## src/rtl/i2c_btn_write_seq.sv

```systemverilog
// Button-driven I2C register writer: edits an 8-bit value and sends it as START/addr/reg/data/STOP.
// Optional `I2C_SEQ_RETRY_EN: a NACKed transaction is replayed once before reporting failure.
module i2c_btn_write_seq #(
    parameter logic [6:0] SLAVE_ADDR = 7'h50,
    parameter logic [7:0] REG_ADDR   = 8'h00,
    parameter logic [7:0] INIT_VALUE = 8'h00
) (
    input  logic       clk,
    input  logic       reset,
    input  logic       i_btn_up,
    input  logic       i_btn_down,
    input  logic       i_btn_send,
    output logic       o_cmd_valid,
    output logic [1:0] o_cmd,
    output logic [7:0] o_tx_data,
    input  logic       i_cmd_ready,
    input  logic       i_cmd_done,
    input  logic       i_ack_err,
    output logic [7:0] o_value,
    output logic       o_busy,
    output logic       o_nack,
    output logic       o_tx_done
);

    // state    | meaning
    // ST_IDLE  | no transaction; buttons edit the value
    // ST_START | START condition issued / awaiting done
    // ST_ADDR  | {SLAVE_ADDR,W} byte issued / awaiting done
    // ST_REG   | REG_ADDR byte issued / awaiting done
    // ST_DATA  | latched value byte issued / awaiting done
    // ST_STOP  | STOP condition issued / awaiting done
    // In non-idle states o_cmd_valid=1 is the issue phase, o_cmd_valid=0 the wait phase.
    typedef enum logic [2:0] {
        ST_IDLE, ST_START, ST_ADDR, ST_REG, ST_DATA, ST_STOP
    } state_t;

    localparam logic [1:0] CMD_START = 2'd0;
    localparam logic [1:0] CMD_WRITE = 2'd1;
    localparam logic [1:0] CMD_STOP  = 2'd2;

    state_t     state_q, state_d;
    logic       cmd_valid_q, cmd_valid_d;
    logic [1:0] cmd_q, cmd_d;
    logic [7:0] tx_data_q, tx_data_d;
    logic [7:0] value_q, value_d;
    logic [7:0] data_q, data_d;
    logic       busy_q, busy_d;
    logic       nack_q, nack_d;
    logic       nack_seen_q, nack_seen_d;
    logic       tx_done_q, tx_done_d;
    logic       launch;
    state_t     launch_st;
`ifdef I2C_SEQ_RETRY_EN
    logic       retry_used_q, retry_used_d;
`endif

    always_comb begin
        state_d     = state_q;
        cmd_valid_d = cmd_valid_q;
        cmd_d       = cmd_q;
        tx_data_d   = tx_data_q;
        value_d     = value_q;
        data_d      = data_q;
        busy_d      = busy_q;
        nack_d      = nack_q;
        nack_seen_d = nack_seen_q;
        tx_done_d   = 1'b0;
        launch      = 1'b0;
        launch_st   = ST_IDLE;
`ifdef I2C_SEQ_RETRY_EN
        retry_used_d = retry_used_q;
`endif
        if (state_q == ST_IDLE) begin
            if (i_btn_send) begin
                launch      = 1'b1;
                launch_st   = ST_START;
                busy_d      = 1'b1;
                data_d      = value_q;
                nack_seen_d = 1'b0;
`ifdef I2C_SEQ_RETRY_EN
                retry_used_d = 1'b0;
`endif
            end else if (i_btn_up && !i_btn_down) begin
                value_d = value_q + 8'd1;
            end else if (i_btn_down && !i_btn_up) begin
                value_d = value_q - 8'd1;
            end
        end else if (cmd_valid_q) begin
            if (i_cmd_ready) cmd_valid_d = 1'b0;
        end else if (i_cmd_done) begin
            // A NACK on any data byte skips straight to STOP.
            if (i_ack_err && (state_q inside {ST_ADDR, ST_REG, ST_DATA})) begin
                nack_seen_d = 1'b1;
                launch      = 1'b1;
                launch_st   = ST_STOP;
            end else begin
                case (state_q)
                    ST_START: begin launch = 1'b1; launch_st = ST_ADDR; end
                    ST_ADDR:  begin launch = 1'b1; launch_st = ST_REG;  end
                    ST_REG:   begin launch = 1'b1; launch_st = ST_DATA; end
                    ST_DATA:  begin launch = 1'b1; launch_st = ST_STOP; end
                    default: begin
`ifdef I2C_SEQ_RETRY_EN
                        if (nack_seen_q && !retry_used_q) begin
                            launch       = 1'b1;
                            launch_st    = ST_START;
                            retry_used_d = 1'b1;
                            nack_seen_d  = 1'b0;
                        end else
`endif
                        begin
                            state_d   = ST_IDLE;
                            busy_d    = 1'b0;
                            tx_done_d = 1'b1;
                            nack_d    = nack_seen_q;
                            cmd_d     = CMD_START;
                            tx_data_d = 8'h00;
                        end
                    end
                endcase
            end
        end

        if (launch) begin
            state_d     = launch_st;
            cmd_valid_d = 1'b1;
            case (launch_st)
                ST_START: begin cmd_d = CMD_START; tx_data_d = 8'h00;             end
                ST_ADDR:  begin cmd_d = CMD_WRITE; tx_data_d = {SLAVE_ADDR, 1'b0}; end
                ST_REG:   begin cmd_d = CMD_WRITE; tx_data_d = REG_ADDR;          end
                ST_DATA:  begin cmd_d = CMD_WRITE; tx_data_d = data_q;            end
                default:  begin cmd_d = CMD_STOP;  tx_data_d = 8'h00;             end
            endcase
        end
    end

    always_ff @(posedge clk or posedge reset) begin
        if (reset) begin
            state_q     <= ST_IDLE;
            cmd_valid_q <= 1'b0;
            cmd_q       <= CMD_START;
            tx_data_q   <= 8'h00;
            value_q     <= INIT_VALUE;
            data_q      <= 8'h00;
            busy_q      <= 1'b0;
            nack_q      <= 1'b0;
            nack_seen_q <= 1'b0;
            tx_done_q   <= 1'b0;
`ifdef I2C_SEQ_RETRY_EN
            retry_used_q <= 1'b0;
`endif
        end else begin
            state_q     <= state_d;
            cmd_valid_q <= cmd_valid_d;
            cmd_q       <= cmd_d;
            tx_data_q   <= tx_data_d;
            value_q     <= value_d;
            data_q      <= data_d;
            busy_q      <= busy_d;
            nack_q      <= nack_d;
            nack_seen_q <= nack_seen_d;
            tx_done_q   <= tx_done_d;
`ifdef I2C_SEQ_RETRY_EN
            retry_used_q <= retry_used_d;
`endif
        end
    end

    assign o_cmd_valid = cmd_valid_q;
    assign o_cmd       = cmd_q;
    assign o_tx_data   = tx_data_q;
    assign o_value     = value_q;
    assign o_busy      = busy_q;
    assign o_nack      = nack_q;
    assign o_tx_done   = tx_done_q;

endmodule
```

## config.mk

```make
export PLATFORM = asap7
export DESIGN_NAME = i2c_btn_write_seq
export DESIGN_NICKNAME = d
export VERILOG_FILES = /design/src/rtl/i2c_btn_write_seq.sv
export SDC_FILE = /design/constraint.sdc
export NUM_CORES = 1
export LEC_CHECK = 0
export ABC_AREA = 1
export BUFFER_PORTS_ARGS = -buffer_cell BUFx2_ASAP7_75t_R
export CAP_MARGIN = 10
export CORE_ASPECT_RATIO = 1.2
export CORE_MARGIN = 0.5
export CORE_UTILIZATION = 50
export CORNER = WC
export CTS_CLUSTER_SIZE = 8
export DETAILED_ROUTE_END_ITERATION = 8
export HOLD_SLACK_MARGIN = 2.0
export PLACE_DENSITY_LB_ADDON = 0.25
export RECOVER_POWER = 100
export SLEW_MARGIN = 20
export SYNTH_ARGS = -nofsm -noshare
export SYNTH_HDL_FRONTEND = slang
export SYNTH_SLANG_ARGS = --single-unit
```

## constraint.sdc

```tcl
# times in ps, capacitances in fF
create_clock -name clk -period 560 [get_ports clk]
set_input_delay 112 -clock clk [delete_from_list [all_inputs] [get_ports clk]]
set_output_delay 112 -clock clk [all_outputs]
set_load 2 [all_outputs]
```

# Word-level counts from Yosys, hierarchy flattened
# Cells that the tools add are included.
classes:
  addsub: 2
  n_eq_ne: 16
  n_mux: 54
  bitwise: 5
  reduce_logical: 19
ops:
  columns: ["op", "count"]
  rows:
  - ["$mux W8", 8]
  - ["$mux W3", 10]
  - ["$mux W1", 27]
  - ["$pmux W8 S2", 1]
  - ["$reduce_and A5 Y1", 3]
  - ["$eq A3 B2 Y1 const B", 4]
  - ["$mux W2", 6]
  - ["$pmux W3 S4", 1]
  - ["$add A8 B1 Y8 const B", 1]
  - ["$ne A2 B1 Y1 const B", 4]
  - ["$ne A2 B2 Y1 const B", 4]
  - ["$reduce_bool A2 Y1", 4]
  - ["$sub A8 B1 Y8 const B", 1]
  - ["$eq A3 B1 Y1 const B", 2]
  - ["$eq A3 B3 Y1 const B", 2]
  - ["$not A1 Y1", 5]
  - ["$pmux W2 S2", 1]
  - ["$reduce_and A4 Y1", 1]
  - ["$reduce_or A4 Y1", 1]
  - ["$logic_and A1 B1 Y1", 3]
  - ["$logic_not A3 Y1", 1]
  - ["$reduce_and A3 Y1", 1]
  - ["$reduce_bool A3 Y1", 1]
  - ["$reduce_or A3 Y1", 1]
  - ["other kinds (2)", 3]
totals:
  register_bits: 34
  out_inout_bits: 22
  wordCells: 106

# Longest topological paths before layout
# Gate-level depths: netlist of run 1.
logic_depth:
  ltp_word: 11
  ltp_mapped: 10
  depth_no_buf: 10

# Worst setup path after synthesis of run 1
# OpenSTA, ideal clock, no wires.
synth_path:
  path_type: "input port to flip-flop"
  startpoint: "input i_btn_down"
  endpoint: "register value_q[7] (netlist: o_value[7])"
  setup_ps: 37.2
  arrival_ps: 466.7
  required_ps: 522.8
  setup_slack_ps: 56.1
  stages: 10
  n_path_buf: 0
  cell_sequence: "INVx1 -> NAND2x2 -> FAx1 -> INVx1 -> FAx1 -> AOI21x1 -> NAND2x1 -> OAI21x1 -> XOR2x2 -> OAI21x1"
synth_between:
  elab_chain_cells: 4
  elab_cells_between_ends: 6
synth_lines:
  columns: ["element", "line_no", "text"]
  rows:
  - ["start, declared", "11", "input logic i_btn_down,"]
  - ["$logic_not A1 Y1", "83", "end else if (i_btn_up && !i_btn_down) begin"]
  - ["$logic_and A1 B1 Y1", "83", null]
  - ["$reduce_bool A2 Y1 (no line)", null, null]
  - ["$reduce_and A3 Y1 (no line)", null, null]
  - ["end signal, assigned", "157", "value_q <= value_d;"]
  - ["end, declared", "45", "logic [7:0] value_q, value_d;"]
# Parallel ways exist; a longest one is shown, timed or not.
# A chain may end at the register's enable or synchronous reset.

# Worst setup path in the final report of run 1
layout_path:
  startpoint: "register state_q[1]"
  endpoint: "register tx_data_q[0] (netlist: o_tx_data[0])"
layout_between:
  elab_chain_cells: 10
  elab_cells_between_ends: 28
layout_lines:
  columns: ["element", "line_no", "text"]
  rows:
  - ["start, declared", "41", "state_t state_q, state_d;"]
  - ["start signal, assigned", "153", "state_q <= state_d;"]
  - ["$eq A3 B2 Y1 or $eq A3 B3 Y1 (tied branches)", "92, 97", null]
  - ["$reduce_bool A3 Y1", "92", "if (i_ack_err && (state_q inside {ST_ADDR, ST_REG, ST_DATA})) begin"]
  - ["$logic_and A1 B1 Y1", "92", null]
  - ["$mux W3", "92", null]
  - ["$mux W3", "90", "end else if (i_cmd_done) begin"]
  - ["$mux W3", "88", "end else if (cmd_valid_q) begin"]
  - ["$mux W3", "73", "if (state_q == ST_IDLE) begin"]
  - ["$eq A3 B3 Y1 or $eq A3 B2 Y1 (tied branches)", "127", "case (launch_st)"]
  - ["$pmux W8 S2", "127", null]
  - ["$mux W8", "124", "if (launch) begin"]
  - ["end signal, assigned", "156", "tx_data_q <= tx_data_d;"]
  - ["end, declared", "44", "logic [7:0] tx_data_q, tx_data_d;"]
# Parallel ways exist; a longest one is shown, timed or not.

==> key figures, run 1 <==
Synthesis
  – Cell area after synthesis: 27.9 µm²
  – Register bit count reported by yosys: 34
  – Mean post-synth cell area: 0.145 µm²
  – Largest family of logic cells by synthesized area: simple AND/OR/NAND/NOR gates
  – Xor-xnor portion of the synthesized cell area: 6.33%
  – Synth Instances: 192
  – Synth area leader: DFFASRHQNx1
  – Synth area leaders: DFFASRHQNx1 46%, XOR2x2 6.3%, NOR2x1 6.0%
  – Compound-Gate Fraction of Synth Area: 17.9%
  – Register area share after synthesis: 46.2%
  – Yosys warnings: 1
  – Netlist cell types: 25
  – Adder-cell area share of the yosys netlist: 1.46%
  – Synth top area share: 46.2%
  – Post-synthesis simple-gate area fraction: 19.9%

Finish
  – Share of post-route cells with drive strength above 1: 25.5%
  – Final Non-Filler Cells: 319
  – ANT cells: 0
  – Fin area: 33.6 µm²
  – Final core occ: 61.4%
  – # nets final: 268
  – Synthesis-to-finish area growth: 20.4%

Global route
  – GRT Total Usage: 7.64%
  – Most Crowded Layer GR: M2
  – M4 global-route usage: 2.05%
  – Grt M2 use: 18.6%
  – Grt ovf: 0
  – Vias in the first global route: 1605
  – Largest net degree at the start of global routing: 35
  – First-pass GRT wire length: 687 µm
  – GR Util M3: 14.4%

Clocking
  – Cts bufs inserted: 5
  – Clock sinks: 34
  – Worst skew pair latency: 76 ps
  – Clk slew on worst S/H paths: 44 ps
  – # H-tree levels: 2
  – Post-cts sizing count: 0
  – Clock buffer depth: 2
  – Hold-fix buffers, CTS: 0
  – # Post-CTS Setup Buffers: 0
  – Clock root buffer: BUFx2
  – CTS tree: done

Routing
  – Post-route ant nets: 0
  – 1st-pass router iterations: 2
  – DR vias: 1711
  – Total routed wirelength: 391 µm
  – Residual DRC: 0
  – Routed len/inst: 1.23 µm
  – Vias/cell: 5.36
  – Drt initial violations: 18

Placement
  – GP Congestion: 0.513
  – Setup WS pre-CTS: 36.4 ps
  – Port Buffers: 29
  – Placed Cells: 311
  – Hpwl dp: 313 µm
  – Placed cell areas: 33.0 µm²

Worst setup path
  – CP Launch Type: flip-flop
  – Setup crit end kind: flip-flop
  – R2r setup slk: 60 ps
  – Worst Path Arrival: 542 ps
  – Crit Path Category: reg -> reg
  – Crit path cell chain: NAND2x1 -> INVx1 -> NAND2x2 -> NAND2x1 -> INVx1 -> NAND2x1 -> NAND2x1 -> NAND2x2 -> OAI22x1
  – Reg2Reg Launch Point: state_q[1]
  – Worst reg2reg path depth: 9
  – Cell mode on critical path: NAND2x1
  – Cell type of the slowest stage on the worst timing path: DFFASRHQNx1
  – Worst flop-to-flop path endpoint: o_tx_data[0]
  – Worst Setup SP: state_q[1]
  – Worst path required time: 602 ps
  – Peak per-stage delay on the critical path: 123 ps
  – CP Max Fanout: 7

Die
  – Chip width: 7.82 µm
  – Top Ports: 30
  – Die area: 71.8 µm²
  – Die height: 9.18 µm
  – Row Count: 30
  – Core Footprint: 54.7 µm²
  – Starting Density: 51.0%

STA
  – Setup TNS: 0 ps
  – Max-slew violations: 35
  – Hold Fails Final Rpt: 0
  – Clock Skew: 8.71 ps
  – RSZ-0062 raised after global routing: no
  – # setup viols final: 0
  – Worst-Margin Slew: 439 ps
  – Fmax achieved: 2000 MHz
  – Max-slew headroom: -37.3%
  – Period utilisation layout: 89.2%
  – Post-route setup slack: 60.3 ps
  – Period minus WS final: 500 ps
  – Hold WS: 67.7 ps

Hold path
  – Hold Path Stages: 3
  – Worst Hold Class: in -> reg
  – Worst Hold End: o_cmd_valid
  – Min-Delay Startpoint: i_cmd_ready

Power
  – Total Power: 0.319 mW
  – Pwr Density: 9510 nW/µm²
  – Peak VDD IR: 1840 µV
  – Leak: 284 nW

Run status
  – Violations in the final reports: slew limit
  – Status: finished with violations

Run
  – Max-Cap Viols: 0
-- flip-flops by register name, indices dropped and copies added, names as in the netlist --
register     cells
data_q           8
nack_seen_q      1
o_busy           1
o_cmd            2
o_cmd_valid      1
o_nack           1
o_tx_data        8
o_tx_done        1
o_value          8
state_q          3
-- cells by family (layout without fill, tap and decap cells) --
kind of cell	after synthesis	in the layout
other	1	34
AND/OR/NAND/NOR	54	54
XOR/XNOR	11	11
buffers and inverters	45	79
flip-flops	34	34
adder cells (fa/ha/maj)	2	2
AO/OA/AOI/OAI	45	45
-- cell usage after synthesis (all sizes together) --
cell / instances
AND2: 1
AND3: 5
AO21: 14
AO32: 1
AOI21: 7
AOI22: 1
BUF: 5
DFFASRHQN: 34
FA: 2
INV: 40
NAND2: 17
NAND3: 4
NOR2: 23
OA21: 6
OAI21: 9
OAI22: 7
OR2: 2
OR3: 2
TIEHI: 1
XOR2: 11
-- final cells by class --
cell class / count / area [µm²]
Fill cell: 328 / 21.1
Sequential cell: 34 / 12.9
Multi-Input combinational cell: 112 / 12.5
Timing Repair Buffer: 31 / 2.26
Inverter: 40 / 1.84
Tap cell: 60 / 1.75
Tie cell: 34 / 1.49
Clock buffer: 8 / 0.889
-- placed cells by master, fill, tap and decap left out --
cell         count
NAND3x1          4
NAND2x1         14
OR2x2            2
AO21x1          14
AO32x1           1
AND2x2           1
OR3x1            2
TIEHIx1         34
AOI22x1          1
BUFx2           36
OAI22x1          7
NOR2x1          21
NOR2x2           2
OAI21x1          9
INVx4            2
AND3x1           5
XOR2x2          11
NAND2x2          3
OA21x2           6
DFFASRHQNx1     34
INVx1           38
FAx1             2
AOI21x1          7
BUFx8            3
-- power breakdown --
group	internal, mW	switching [mW]	leakage [nW]
logic	0.0769	0.0935	194
registers	0.0891	0.0206	75.7
clock network	0.0212	0.0177	14.6
-- layer usage --
metal	vias to the layer above	wire, µm
M1	689	-
M2	935	151
M3	67	197
M4	20	29
M5	0	12
M6	0	0
M7	-	0
-- worst max-delay path: cells and delay by family (launching register included) --
family	cells	cell delay (ps)
AND/OR/NAND/NOR	6	243
flip-flops	1	123
buffers and inverters	2	73
AO/OA/AOI/OAI	1	27
-- worst max-delay path by stage --
| stage | to | slack (ps) | depth (start not counted) |
|---|---|---|---|
| final | o_tx_data[0] | 60 | 9 |
| after global routing | o_cmd[0] | 38 | 9 |
| after CTS | o_tx_data[4] | 94 | 9 |
| after detailed placement | o_value[7] | 36 | 11 |
| after global placement | o_value[7] | 44 | 11 |
| after floorplan | o_value[7] | 56 | 10 |
Note: power is estimated with default switching activity, not from simulation.
==> inputs of run 2 (changes only) <==
==> constraint.sdc (replaced) <==
# times in ps, capacitances in fF
create_clock -name clk -period 495 [get_ports clk]
set_input_delay 99 -clock clk [delete_from_list [all_inputs] [get_ports clk]]
set_output_delay 99 -clock clk [all_outputs]
set_load 2 [all_outputs]
==> key figures, run 2 (same netlist as run 1, synthesis figures left out) <==
Finish
  – Fin area: 34.0 µm² (+1.3%)
  – Final core occ: 62.2% (+0.77 points)
  – ANT cells: 0 (unchanged)
  – Share of post-route cells with drive strength above 1: 28.0% (+2.5 points)
  – Commonest non-fill, non-tap cell in the layout: BUFx2
  – Most frequent cells in the layout: 41 x BUFx2, 37 x INVx1, 34 x DFFASRHQNx1, 34 x TIEHIx1, 21 x NOR2x1
  – Final Non-Filler Cells: 324 (+1.6%)
  – # nets final: 273 (+1.9%)
  – Synthesis-to-finish area growth: 21.9%

Worst setup path
  – Top delay family on crit path: simple AND/OR/NAND/NOR gates
  – Cell type of the slowest stage on the worst timing path: DFFASRHQNx1
  – Crit path cell chain: NAND2x2 -> INVx2 -> NAND2x2 -> NOR2x1 -> INVx4 -> OAI21x1 -> NOR2x2 -> NAND2x2 -> OAI22x1
  – Setup crit end kind: flip-flop
  – Peak per-stage delay on the critical path: 125 ps (+2 ps)
  – CP Launch Type: flip-flop
  – Reg2Reg Launch Point: state_q[0]
  – Worst Setup SP: state_q[0]
  – CP Max Fanout: 7 (unchanged)
  – Worst Path Arrival: 511 ps (-31 ps)
  – Cell mode on critical path: NAND2x2
  – Crit Path Category: reg -> reg
  – Buf/Inv on CP: 2 (unchanged)
  – Worst path required time: 539 ps (-63 ps)

Clocking
  – CTS tree: done
  – # H-tree levels: 2 (unchanged)
  – Cts bufs inserted: 5 (unchanged)
  – Post-cts sizing count: 0 (unchanged)
  – # Post-CTS Setup Buffers: 0 (unchanged)
  – Worst skew pair latency: 76 ps (about the same)
  – Hold-fix buffers, CTS: 0 (unchanged)
  – Clk slew on worst S/H paths: 45 ps (about the same)
  – Clock sinks: 34 (unchanged)
  – Clock root buffer: BUFx2
  – Clock buffer depth: 2 (unchanged)

Routing
  – Drt initial violations: 16 (-2)
  – DR vias: 1713 (+0.12%)
  – 1st-pass router iterations: 2 (unchanged)
  – Vias/cell: 5.29 (-1.4%)
  – Total routed wirelength: 400 µm (+2.3%)
  – Residual DRC: 0 (unchanged)
  – Routed len/inst: 1.23 µm (+0.72%)
  – Post-route ant nets: 0 (unchanged)

Die
  – Starting Density: 51.0% (unchanged)
  – Row Count: 30 (unchanged)
  – Chip width: 7.82 µm (unchanged)
  – Die height: 9.18 µm (unchanged)
  – Die area: 71.8 µm² (unchanged)
  – Top Ports: 30 (unchanged)
  – Core Footprint: 54.7 µm² (unchanged)

Placement
  – Hpwl dp: 320 µm (+2.3%)
  – Placed cell areas: 33.3 µm² (+1.1%)
  – GP Congestion: 0.514 (+0.16%)
  – Port Buffers: 29 (unchanged)
  – Placed Cells: 316 (+1.6%)

Run
  – Max-Cap Viols: 0 (unchanged)

STA
  – Max-slew headroom: -37.8% (-0.51 points)
  – Clock Skew: 8.18 ps (-0.533 ps)
  – Period utilisation layout: 94.3% (+5.0 points)
  – Setup TNS: 0 ps (unchanged)
  – Fmax achieved: 2140 MHz (+7.1%)
  – Max-slew violations: 35 (unchanged)
  – # setup viols final: 0 (unchanged)
  – Period minus WS final: 467 ps (-33.1 ps)
  – RSZ-0062 raised after global routing: no
  – Worst-Margin Slew: 441 ps (+1.64 ps)
  – Hold Fails Final Rpt: 0 (unchanged)

Run status
  – Status: finished with violations
  – Violations in the final reports: slew limit

Global route
  – GRT Total Usage: 7.64% (about the same)
  – Grt ovf: 0 (unchanged)
  – Largest net degree at the start of global routing: 35 (unchanged)
  – Vias in the first global route: 1587 (-1.1%)
  – First-pass GRT wire length: 686 µm (-0.15%)

Power
  – Peak VDD IR: 2080 µV (+13%)
  – Leak: 291 nW (+2.4%)
  – Total Power: 0.365 mW (+14%)
  – Pwr Density: 10700 nW/µm² (+13%)

Hold path
  – Worst Hold Class: in -> reg
  – Min-Delay Startpoint: i_cmd_ready
## run 2: cell count changes in the layout (fill, tap and decap cells not counted)
cell     change
BUFx2        +5
BUFx8        -3
BUFx10       +2
INVx2        +2
NAND2x1      -2
NAND2x2      +2
INVx1        -1
INVx3        +1
INVx4        -1
## run 2: per-layer routing
layer	wire length, µm	GRT usage (%)	part of all wire [%]	vias up
M3	202	14.1	51	59
M1	-	-	-	699
M6	0	0	0	0
M7	0	0	0	-
M2	163	19.2	41	935
M4	24	2.23	6.0	20
M5	10	2.41	2.5	0
## run 2: worst reg2reg max path, delay by kind of cell (launching register included)
family | cells | stage delay, ps
AOI/OAI and AO/OA | 2 | 60
buffers and inverters | 2 | 50
DFF | 1 | 125
and+or+nand+nor | 5 | 202
## run 2: final timing paths
check	to	slack (ps)	cells after the start
min reg2reg	o_tx_data[3]	79	1
max	o_tx_data[3]	28	9
min	o_cmd_valid	55	3
max reg2reg	o_tx_data[3]	28	9
min in group asynchronous	o_tx_data[7]	133	2
max in group asynchronous	o_value[0]	277	2
## run 2: per-stage QoR
step / worst slack [ps] / hold slack, ps
2_1_floorplan: 4.11 / 80.0
3_3_place_gp: 21.7 / 83.5
4_1_cts: 28.8 / 52.7
6_report: 28.3 / 54.7
3_5_place_dp: 11.8 / 83.9
5_1_grt: 6.10 / 48.1
## run 2: where the power goes
group | internal (mW) | switching, mW
Clock | 0.0220 | 0.0206
Combinational | 0.0895 | 0.109
Sequential | 0.101 | 0.0231
## run 2: final cells by class
cell class                 instances  area (µm²)
fill                             328        20.7
multi-input combinational        112        12.6
timing repair buffer              36        2.62
sequential                        34        12.9
tap                               60        1.75
inverter                          40        1.82
tie                               34        1.49
clock inverter                     1      0.0729
clock buffer                       7       0.773
